[src/rtl/alu_pkg.sv]
// Shared definitions for the lab-3 ALU timing harness.
//   OP_W  : operand width
//   RES_W : result width
//   SEL_W : opcode width
//   alu_op_e : the 16 ALU operations, encoded as the opcode value
package alu_pkg;

    localparam int OP_W  = 5;
    localparam int RES_W = 10;
    localparam int SEL_W = 4;

    typedef enum logic [SEL_W-1:0] {
        OP_ADD  = 4'd0,
        OP_SUB  = 4'd1,
        OP_MUL  = 4'd2,
        OP_AND  = 4'd3,
        OP_OR   = 4'd4,
        OP_XOR  = 4'd5,
        OP_NAND = 4'd6,
        OP_NOR  = 4'd7,
        OP_XNOR = 4'd8,
        OP_SHL  = 4'd9,
        OP_SHR  = 4'd10,
        OP_NOT  = 4'd11,
        OP_PASA = 4'd12,
        OP_PASB = 4'd13,
        OP_LT   = 4'd14,
        OP_ZERO = 4'd15
    } alu_op_e;

endpackage

[src/rtl/freq_alu.sv]
// Purely combinational 5-bit ALU core.
//   a   : operand A (unsigned, 5 b)
//   b   : operand B (unsigned, 5 b)
//   sel : opcode (alu_op_e encoding)
//   res : 10-bit result; operands zero-extended, result wraps
module freq_alu
    import alu_pkg::*;
(
    input  logic [OP_W-1:0]  a,
    input  logic [OP_W-1:0]  b,
    input  logic [SEL_W-1:0] sel,
    output logic [RES_W-1:0] res
);

    logic [RES_W-1:0] a_ext;
    logic [RES_W-1:0] b_ext;
    logic [OP_W-1:0]  pad;

    assign a_ext = {{(RES_W-OP_W){1'b0}}, a};
    assign b_ext = {{(RES_W-OP_W){1'b0}}, b};
    assign pad   = '0;

    always_comb begin
        res = '0;
        case (alu_op_e'(sel))
            OP_ADD:  res = a_ext + b_ext;
            OP_SUB:  res = a_ext - b_ext;
            OP_MUL:  res = a_ext * b_ext;
            OP_AND:  res = {pad, a & b};
            OP_OR:   res = {pad, a | b};
            OP_XOR:  res = {pad, a ^ b};
            OP_NAND: res = {pad, ~(a & b)};
            OP_NOR:  res = {pad, ~(a | b)};
            OP_XNOR: res = {pad, ~(a ^ b)};
            // Only the low three bits of B form the shift amount.
            OP_SHL:  res = a_ext << b[2:0];
            OP_SHR:  res = a_ext >> b[2:0];
            OP_NOT:  res = {pad, ~a};
            OP_PASA: res = a_ext;
            OP_PASB: res = b_ext;
            OP_LT:   res = {{(RES_W-1){1'b0}}, (a < b)};
            OP_ZERO: res = '0;
            default: res = '0;
        endcase
    end

endmodule

[config.mk]
export PLATFORM = ihp-sg13g2
export DESIGN_NAME = freq_alu
export DESIGN_NICKNAME = d
export VERILOG_FILES = /design/src/rtl/alu_pkg.sv /design/src/rtl/freq_alu.sv
export SDC_FILE = /design/constraint.sdc
export NUM_CORES = 1
export LEC_CHECK = 0
export ABC_AREA = 1
export BUFFER_PORTS_ARGS = -buffer_cell sg13g2_buf_2
export CAP_MARGIN = 15
export CORE_MARGIN = 25
export CORE_UTILIZATION = 30
export DETAILED_ROUTE_END_ITERATION = 8
export PLACE_DENSITY = 0.57
export SLEW_MARGIN = 15
export SYNTH_ARGS = -nofsm -noshare
export SYNTH_HDL_FRONTEND = slang
export SYNTH_SLANG_ARGS = --single-unit
[constraint.sdc]
create_clock -name vclk -period 1.8
set_input_delay 0.09 -clock vclk [all_inputs]
set_output_delay 0.09 -clock vclk [all_outputs]
set_load 0.05 [all_outputs]
# Word-level counts from Yosys, hierarchy flattened
# Cells that the tools add are included.
# Widths: inputs -> output; s select.
[totals] ff_bits=0 in_bits=14 out_inout_bits=10 elab_cells=30
[classes] add_sub_neg=2 mul=1 magnitude_cmp=1 n_eq_ne=15 n_shift=2 n_mux=1 bitwise_logic=7 reduce_logical=1
[ops] operator="$pmux 10 s16" n=1
[ops] operator="$eq 4x4->1 const B" n=8
[ops] operator="$not 5->5" n=4
[ops] operator="$eq 4x3->1 const B" n=4
[ops] operator="$mul 5x5->10" n=1
[ops] operator="$shl 5x3->10" n=1
[ops] operator="$shr 5x3->10" n=1
[ops] operator="$eq 4x2->1 const B" n=2
[ops] operator="$add 5x5->6" n=1
[ops] operator="$sub 5x5->6" n=1
[ops] operator="$and 5x5->5" n=1
[ops] operator="$lt 5x5->1" n=1
[ops] operator="$or 5x5->5" n=1
[ops] operator="$xor 5x5->5" n=1
[ops] operator="$eq 4x1->1 const B" n=1
[ops] operator="$logic_not 4->1" n=1

# Depth between registers and ports, before layout
# Gate-level depths: netlist (run 1).
[depth] ltp_word=3 ltp_mapped=19 ltp_nobuf=18

# Worst setup path before layout (run 1)
# Ideal clock, no wire load.
[synth_path] path_type="input -> output" startpoint="input a[2]" endpoint="output res[7]" arrival_ps=1693 t_required_ps=1710 slack_ps=17 path_stages=14 n_path_buf=1 cell_sequence="buf_8 > nand2_2 > xnor2_1 > xnor2_1 > xnor2_1 > nor2_1 > nor2_2 > xnor2_1 > xnor2_1 > and2_1 > nand3_1 > nand3_1 > nand2_1 > o21ai_1"
[synth_between] elab_chain_len=2 elab_cells_between_ends=5 cone_classes="add/sub (1); mul (1); shift (2); mux (1)"
[synth_lines] element="from (decl)" line_no="freq_alu.sv:9" rtl="input logic [OP_W-1:0] a,"
[synth_lines] element="$mul 5x5->10 (tied with other cells)" line_no="freq_alu.sv:28" rtl="OP_MUL: res = a_ext * b_ext;"
[synth_lines] element="$pmux 10 s16 *" line_no="freq_alu.sv:25" rtl="case (alu_op_e'(sel))"
[synth_lines] element="to (decl)" line_no="freq_alu.sv:12" rtl="output logic [RES_W-1:0] res"
# Mark *: on every way between the ends. The rest lies on a longest branch, timed or not.

# Worst setup path after layout (run 1)
[layout_path] startpoint="input a[0]" endpoint="output res[6]"
# The elaborated chain is that of the path after synthesis.

==> summary.md, run 1 <==
| Metric | Value |
|---|---|
| Status | `completed` |
| Most used cell, CP | `nand3_1` |
| Final hold vios | `0` |
| Dpl hpwl | `8068 µm` |
| DRT Pass-1 Iters | `5` |
| Most frequent cells in the layout | `71 x nand2_1, 65 x inv_1, 54 x nor2_1` |
| Peak Freq | `565.6 MHz` |
| Core footprint | `0.01068 mm²` |
| Pin count of the biggest net entering global routing | `9` |
| Setup Crit Path Kind | `in2out` |
| Share of cells above drive strength 1 | `11.50%` |
| Num rows | `27` |
| Mapped Area | `0.003329 mm²` |
| PD cells | `119.0 mW/mm²` |
| Cell internal pwr | `0.1901 mW` |
| CTS Hold Bufs | `0` |
| Wire per inst | `20.07 µm` |
| RSZ-0062 raised after global routing | `yes` |
| Diodes inserted | `0` |
| First-pass GRT wire length | `14720 µm` |
| Sequential power share | `0%` |
| Crit path arrival time | `1680 ps` |
| Die H | `155.3 µm` |
| Post-Layout Inst Area | `0.004039 mm²` |
| Mean number of vias per cell | `5.811` |
| Net Count, Synth | `405` |
| Startpoint class of the critical path | `primary input` |
| Top pwr grp | `combinational cells` |
| Area after DPL | `0.003754 mm²` |
| Slew Limit Fails | `0` |
| Final period utilization | `98.23%` |
| Sequential standard cell area | `0 µm²` |
| Max stage delay on crit path | `170 ps` |
| TAP cells | `0` |
| Register area share after synthesis | `0%` |
| Number of max-cap violations | `0` |
| Fillers | `750` |
| Final net count | `477` |
| Leakage | `427.8 nW` |
| WP depth | `18` |
| Comb power frac | `99.9%` |
| Overall Global Routing Usage | `5.002%` |
| Most common cell after layout, fill and taps aside | `nand2_1` |
| Worst Setup Slack, final | `31.92 ps` |
| IO buf count | `24` |
| Die width | `155.3 µm` |
| Number of global-route vias before repair | `2610` |
| Crit-path cells | `buf_4, nand2_2, inv_2, nand2_2, nand3_1, nand3_1, buf_1, nand3_1, nand3_1, nand3_1, nand3_1, buf_1, nand2_1, nand3_1, nand2_2, xnor2_1, o21ai_1, buf_4` |
| Sw Ratio | `60.34%` |
| Ports | `24` |
| DRC Markers | `0` |
| Final hold slack | `523.8 ps` |
| Hold path cells | `4` |
| Fin crit period | `1768 ps` |
| Synthesized area per cell | `8.515 µm²` |
| Synth warnings | `0` |
| Crit path max-delay family | `simple AND/OR/NAND/NOR gates` |
| Initial drt markers | `145` |
| CLK BUF | `0` |
| Die area | `0.02413 mm²` |
| Worst Hold Class | `in2out` |
| Setup_tns | `0 ps` |
| Post-Syn Instances | `391` |
| Crit. End Element | `output pin` |
| Max VDD drop | `1.415 mV` |
| Gpl congestion | `0.4772` |
| CP max FO | `4` |
| Count of flip-flops and latches | `0` |
| Max_slew headroom | `89.82%` |
| Pre-CTS setup slack | `-21.35 ps` |
| Vias | `2679` |
| CP max-delay cell | `buf_4` |
| P_comb | `0.480 mW` |
| Area grow syn2layout | `21.31%` |
| Max-fanout violation count | `0` |
| Antenna Nets Post-Route | `0` |
| Power Sequential | `0 mW` |
| Grt total ovfl | `0` |
| Synth cell types | `27` |
| Buf+Inv Stages, Crit Path | `5` |
| Starting Density | `31.18%` |
| # setup viols final | `0` |
| Net switching power | `0.2899 mW` |
| Worst EP required | `1710 ps` |
| Slew at the pin closest to its max-slew limit | `255.3 ps` |
| Total Routed Length | `9250 µm` |
| Initial antenna violation count | `0` |
==> path summary, 6_finish.rpt <==
path	slack, ps	startpoint	endpoint
worst max-delay path	30	a[0]	res[6]
worst min-delay path	520	b[0]	res[0]
==> final cells by class <==
type / count / area (µm²) / area share [%]
multi-input cells: 315 / 2903 / 71.88
repair buffers: 78 / 760.2 / 18.82
inverters: 68 / 375.6 / 9.299
==> routing by layer <==
layer,wire length [µm],global-route usage [%],vias up
Metal4,398,0,2
Metal3,4292,8.594,82
Metal2,4535,11.74,1200
Metal5,24,0,-
Metal1,-,-,1395
==> cells by family (layout without fill, tap and decap cells) <==
family	Yosys count	in the layout	synth area share (%)
buffers and inverters	76	146	14.82
AOI/OAI and AO/OA	69	69	20.32
and+or+nand+nor	222	222	54.39
xor gates and xnor gates	24	24	10.46
==> power by group through the flow <==
stage,sequential (mW),combinational [mW],clock [mW]
after global routing,0,0.531,0
after CTS,0,0.446,0
after detailed placement,0,0.437,0
after global placement,0,0.430,0
after floorplan,0,0.315,0
==> tightest hold or removal path: stages <==
cell	delay (ps)
buf_2	90
a221oi_1	80
nand4_1	50
buf_4	120
==> Yosys cell counts, drive strengths merged <==
| library cell | number | area (µm²) |
|---|---|---|
| and2 | 4 | 36.29 |
| a22oi | 6 | 65.09 |
| nor3 | 7 | 63.50 |
| nand2b | 8 | 72.58 |
| or2 | 1 | 9.072 |
| o21ai | 29 | 263.1 |
| a221oi | 6 | 87.09 |
| xnor2 | 18 | 261.3 |
| a21oi | 26 | 235.9 |
| nand3b | 3 | 38.10 |
| xor2 | 6 | 87.09 |
| nand2 | 86 | 645.9 |
| nand3 | 39 | 353.8 |
| inv | 68 | 372.0 |
| nor2b | 6 | 54.43 |
| buf | 8 | 121.6 |
| nor2 | 59 | 439.1 |
| nor4 | 4 | 43.55 |
| nand4 | 5 | 54.43 |
| a21o | 2 | 25.40 |
==> through the flow <==
stage	utilization, %	std cells	total power [mW]
2_1_floorplan	-	391	0.3151
3_3_place_gp	35.15	452	0.4305
3_5_place_dp	35.15	452	0.4367
4_1_cts	35.63	454	0.4457
5_1_grt	37.82	461	0.5310
6_report	37.82	461	0.4805
==> what timing repair did <==
item                                    CTS  global route
endpoints found under the setup margin    3             7
hold endpoints to repair                  0             0
setup buffers                             2             8
pin swaps                                 9            28
gates resized for setup                   6            31
Power figures use the tool's default switching activity.
==> inputs of run 2 (changes only) <==
==> constraint.sdc (replaced) <==
create_clock -name vclk -period 1.8
set_input_delay 0.18 -clock vclk [all_inputs]
set_output_delay 0.18 -clock vclk [all_outputs]
set_load 0.05 [all_outputs]
==> run 2 against run 1 <==
  * Worst setup slack worse by 160 ps
  * Non-clock buffer count increased by 73
  * Power up 16%
  * Sequential cell count is the same
  * Utilization grew 6.7 points
  * Critical path depth shrank 1
  * Critical endpoint is now res[9]
  * Largest cell class unchanged
  * First-iteration DRC count grew 36%
  * Count of clock-buffer cells in the layout is the same
  * The run now ends with setup timing unresolved
  * Critical path type unchanged
  * Final area increased by 18%
  * Combinational power rose by 16%
==> summary.md, run 2 (same netlist as run 1, synthesis figures left out) <==
| Metric | Value |
|---|---|
| Status | `complete, but fails checks` |
| Failing checks | `setup timing` |
| Overall Global Routing Usage | `5.595%` |
| Worst Hold Class | `in2out` |
| Share of cells above drive strength 1 | `14.42%` |
| Initial antenna violation count | `0` |
| CP max FO | `5` |
| Wire per inst | `18.80 µm` |
| Peak Freq | `517.5 MHz` |
| Diodes inserted | `0` |
| Max VDD drop | `2.170 mV` |
| Max stage delay on crit path | `150 ps` |
| Placed Cells | `513` |
| Non-Filler Instances | `534` |
| P_comb | `0.558 mW` |
| RSZ-0062 raised after global routing | `yes` |
| # setup viols final | `7` |
| TAP cells | `0` |
| Top pwr grp | `combinational cells` |
| Crit path max-delay family | `XOR/XNOR gates` |
| Core footprint | `0.01068 mm²` |
| Num rows | `27` |
| Final hold vios | `0` |
| Critical Path End | `res[9]` |
| Dpl hpwl | `8489 µm` |
| Max_slew headroom | `89.52%` |
| Final hold slack | `715.8 ps` |
| Die H | `155.3 µm` |
| Max-fanout violation count | `0` |
| Initial drt markers | `197` |
| Comb power frac | `99.9%` |
| CP max-delay cell | `xnor2_1` |
| Final net count | `550` |
| Gpl congestion | `0.4871` |
| Die area | `0.02413 mm²` |
| Antenna Nets Post-Route | `0` |
| Worst setup path startpoint | `b[3]` |
| Most common cell after layout, fill and taps aside | `buf_1` |
| Total Routed Length | `10040 µm` |
| Number of max-cap violations | `0` |
| Area after DPL | `0.004220 mm²` |
| Multi-input gate area | `0.002974 mm²` |
| Slew Limit Fails | `0` |
| DRT Pass-1 Iters | `4` |
| Most frequent cells in the layout | `116 x buf_1, 66 x nand2_1, 65 x inv_1` |
| PD cells | `117.5 mW/mm²` |
| Worst EP required | `1620 ps` |
| Crit. End Element | `output pin` |
| Grt total ovfl | `0` |
| Post-Layout Inst Area | `0.004750 mm²` |
| Pin count of the biggest net entering global routing | `9` |
| Count of flip-flops and latches | `0` |
| Startpoint class of the critical path | `primary input` |
| DRC Markers | `0` |
| Sequential power share | `0%` |
| Design Power | `0.5581 mW` |
| Leakage | `379.9 nW` |
| Power Sequential | `0 mW` |
| Sw Ratio | `56.10%` |
| Vias | `2846` |
| Slew at the pin closest to its max-slew limit | `262.7 ps` |
| Fin crit period | `1932 ps` |
| Setup_tns | `-577.2 ps` |
| Net switching power | `0.3130 mW` |
| Crit-path cells | `buf_16, nand2_2, xnor2_1, xnor2_1, xnor2_1, buf_1, xnor2_1, nand2_2, a21oi_2, buf_2, nor2_2, nand3_1, buf_2, nand3_1, nand2_1, nand3_1, buf_4` |
| Most used cell, CP | `xnor2_1` |
| Die width | `155.3 µm` |
| Buf+Inv Stages, Crit Path | `5` |
| Fillers | `763` |
| Final period utilization | `107.3%` |
| First-pass GRT wire length | `16360 µm` |
| Finished Core Util | `44.48%` |
| Ports | `24` |
| Setup Crit Path Kind | `in2out` |
| CLK BUF | `0` |
| Worst Setup Slack, final | `-132.2 ps` |
| Cell internal pwr | `0.2446 mW` |
| Mean number of vias per cell | `5.330` |
| Number of global-route vias before repair | `2898` |
| IO buf count | `24` |
| Crit path arrival time | `1750 ps` |
| Area grow syn2layout | `42.67%` |
| Starting Density | `31.18%` |
| Sequential standard cell area | `0 µm²` |
| Pre-CTS setup slack | `-200.7 ps` |
| WP depth | `17` |
-- run 2: changes by cell type in the layout (fill, tap and decap cells not counted), sizes merged --
cell / previous run / this run
buf: 78 / 151
-- run 2: worst min-delay path by stage --
stage               startpoint  endpoint  slack (ps)  cells after the start
floorplan                 a[0]    res[0]         650                      3
global placement          b[0]    res[0]         720                      4
detailed placement        b[0]    res[0]         730                      4
CTS                       b[0]    res[0]         740                      4
global route              b[0]    res[0]         760                      4
finish                    b[0]    res[0]         720                      4
-- run 2: cell type report --
type / count / share of cell area [%]
timing repair buffer: 151 / 29.49
multi-input combinational: 315 / 62.60
inverter: 68 / 7.907
-- run 2: metal layers --
| metal | track usage [%] | wire [µm] | vias up |
|---|---|---|---|
| Metal1 | - | - | 1551 |
| Metal4 | 0.3609 | 593 | 0 |
| Metal3 | 8.813 | 4239 | 102 |
| Metal2 | 13.81 | 5206 | 1193 |
| Metal5 | 0 | 0 | - |
-- run 2: power groups by stage --
stage	Clock, mW	Sequential, mW	Combinational [mW]
after floorplan	0	0	0.320
after global placement	0	0	0.470
after detailed placement	0	0	0.476
after CTS	0	0	0.541
after global routing	0	0	0.617
-- run 2: what timing repair did --
action,4_1_cts,5_1_grt
resized for setup,48,12
pin swaps,29,9
setup buffers,22,1
endpoints found under the setup margin,8,8
hold endpoints to repair,0,0
hold buffers,0,0
==> inputs of run 3 (changes only) <==
--- a/config.mk
+++ b/config.mk
@@ -8,6 +8,7 @@
 export ABC_AREA = 1
 export BUFFER_PORTS_ARGS = -buffer_cell sg13g2_buf_2
 export CAP_MARGIN = 15
+export CORE_ASPECT_RATIO = 1.2
 export CORE_MARGIN = 25
 export CORE_UTILIZATION = 30
 export DETAILED_ROUTE_END_ITERATION = 8
==> run 3 against run 2 <==
  * The run still ends with setup timing unresolved
  * Cell count shrank 1.1%
  * Worst setup slack lost 59 ps
  * Die area grew 0.18%
  * Sequential share of layout area is the same
  * Non-clock buffer count shrank 6
  * Critical path depth grew 4
  * Maximum frequency shrank 3.0%
  * Global-route usage is essentially flat
  * Final area shrank 1.0%
  * Wire length grew 2.4%
  * Largest cell class unchanged
  * Largest power group unchanged
==> summary.md, run 3 (same netlist as run 1, synthesis figures left out) <==
| Metric | Value |
|---|---|
| IO buf count | `24` |
| Sequential standard cell area | `0 µm²` |
| CLK BUF | `0` |
| Slew Limit Fails | `0` |
| Hold path cells | `5` |
| Final period utilization | `110.6%` |
| Crit path arrival time | `1810 ps` |
| Wl on Metal2 | `5835 µm` |
| Sequential power share | `0%` |
| Max_slew headroom | `90.43%` |
| Final hold vios | `0` |
| Number of global-route vias before repair | `2723` |
| Startpoint class of the critical path | `primary input` |
| Starting Density | `30.74%` |
| Max-fanout violation count | `0` |
| Initial drt markers | `214` |
| Worst EP required | `1620 ps` |
| Total Routed Length | `10280 µm` |
| WL Metal4 | `752 µm` |
| DRC Markers | `0` |
| Comb power frac | `99.9%` |
| DRT Pass-1 Iters | `4` |
| Worst Hold Class | `in2out` |
| PD cells | `119.2 mW/mm²` |
| Pre-CTS setup slack | `-247.5 ps` |
| Post-Layout Inst Area | `0.004701 mm²` |
| CP max FO | `3` |
| Count of flip-flops and latches | `0` |
| Antenna Nets Post-Route | `0` |
| Crit. End Element | `output pin` |
| Fillers | `780` |
| RSZ-0062 raised after global routing | `yes` |
| Initial antenna violation count | `0` |
| Fin crit period | `1991 ps` |
| Leakage | `393.0 nW` |
| Die width | `146.2 µm` |
| Die area | `0.02418 mm²` |
| Final net count | `544` |
| CTS Hold Bufs | `0` |
| Num rows | `30` |
| Power Sequential | `0 mW` |
| Mean number of vias per cell | `5.587` |
| Hold path start | `sel[0]` |
| Slew at the pin closest to its max-slew limit | `239.8 ps` |
| Core footprint | `0.01083 mm²` |
| Sw Ratio | `57.13%` |
| Peak Freq | `502.2 MHz` |
| TAP cells | `0` |
| Overall Global Routing Usage | `5.546%` |
| Most frequent cells in the layout | `110 x buf_1, 65 x nand2_1, 61 x inv_1` |
| Routed length on Metal3 | `3695 µm` |
| Max VDD drop | `2.188 mV` |
| Vias | `2950` |
| Failing checks | `setup timing` |
| Net switching power | `0.3201 mW` |
| Share of cells above drive strength 1 | `15.53%` |
| Setup Crit Path Kind | `in2out` |
| Grt total ovfl | `0` |
| Status | `complete, but fails checks` |
| Worst Setup Slack, final | `-191.2 ps` |
| First-pass GRT wire length | `16100 µm` |
| Gpl congestion | `0.4887` |
| Die H | `165.4 µm` |
| Worst Hold Path EP | `res[0]` |
| Cell internal pwr | `0.2398 mW` |
| # setup viols final | `7` |
| Most common cell after layout, fill and taps aside | `buf_1` |
| Number of max-cap violations | `0` |
| Area grow syn2layout | `41.20%` |
| Area after DPL | `0.004188 mm²` |
| Dpl hpwl | `8791 µm` |
| Wire per inst | `19.48 µm` |
| Top pwr grp | `combinational cells` |
| P_comb | `0.560 mW` |
| Diodes inserted | `0` |
| Pin count of the biggest net entering global routing | `9` |
| Ports | `24` |
run 3: layout make-up:
class	count	area, µm²	share of cell area [%]
timing repair buffer	145	1350	28.71
inverter	68	382.8	8.144
multi-input combinational	315	2968	63.14
run 3: how the worst max path moves through the flow:
stage,from,end,slack [ps],cells after the start
finish,a[1],res[7],-190,21
global route,a[1],res[9],-400,21
CTS,a[1],res[7],-160,15
detailed placement,b[3],res[7],-250,17
global placement,b[3],res[7],-170,17
floorplan,a[1],res[7],-160,14
run 3: layer usage:
layer	track usage (%)	part of all wire [%]	vias to the layer above
Metal5	0	0	-
Metal4	0.09787	7.3	0
Metal3	7.181	36	127
Metal2	16.17	57	1283
Metal1	-	-	1540
run 3: critical path, cell delays in order:
cell and delay (ps):
buf_16 50, nand2_2 60, buf_2 80, inv_2 40, nand2_2 60, nand2_2 50
nand2_2 50, nand3_1 60, buf_2 90, nand3_1 120, buf_1 100, nand3_1 40
nand3_1 100, nand3_1 90, nand2_2 60, nor2_2 60, nand3_1 130, nand3_1 80
nand2_1 60, o21ai_1 110, buf_4 160
run 3: power by group through the flow:
stage                     registers, mW  logic [mW]  clock network, mW
after floorplan                       0       0.320                  0
after global placement                0       0.467                  0
after CTS                             0       0.526                  0
after global routing                  0       0.617                  0
after detailed placement              0       0.478                  0
run 3: through the flow:
stage,instances,hold slack [ps],setup TNS [ps],util (%),power (mW)
CTS,520,787.2,-406.7,41.83,0.5259
floorplan,391,647.3,-169.8,-,0.3198
detailed placement,509,806.2,-996.9,38.66,0.4778
global route,528,809.4,-2068,43.40,0.6167
finish,528,780.9,-712.0,43.40,0.5603
global placement,509,797.8,-667.1,38.66,0.4672
run 3: what timing repair did:
item                                    CTS  global route
resized for setup                        40            25
endpoints found under the setup margin    8             8
setup buffers                            14            11
pin swaps                                27            33
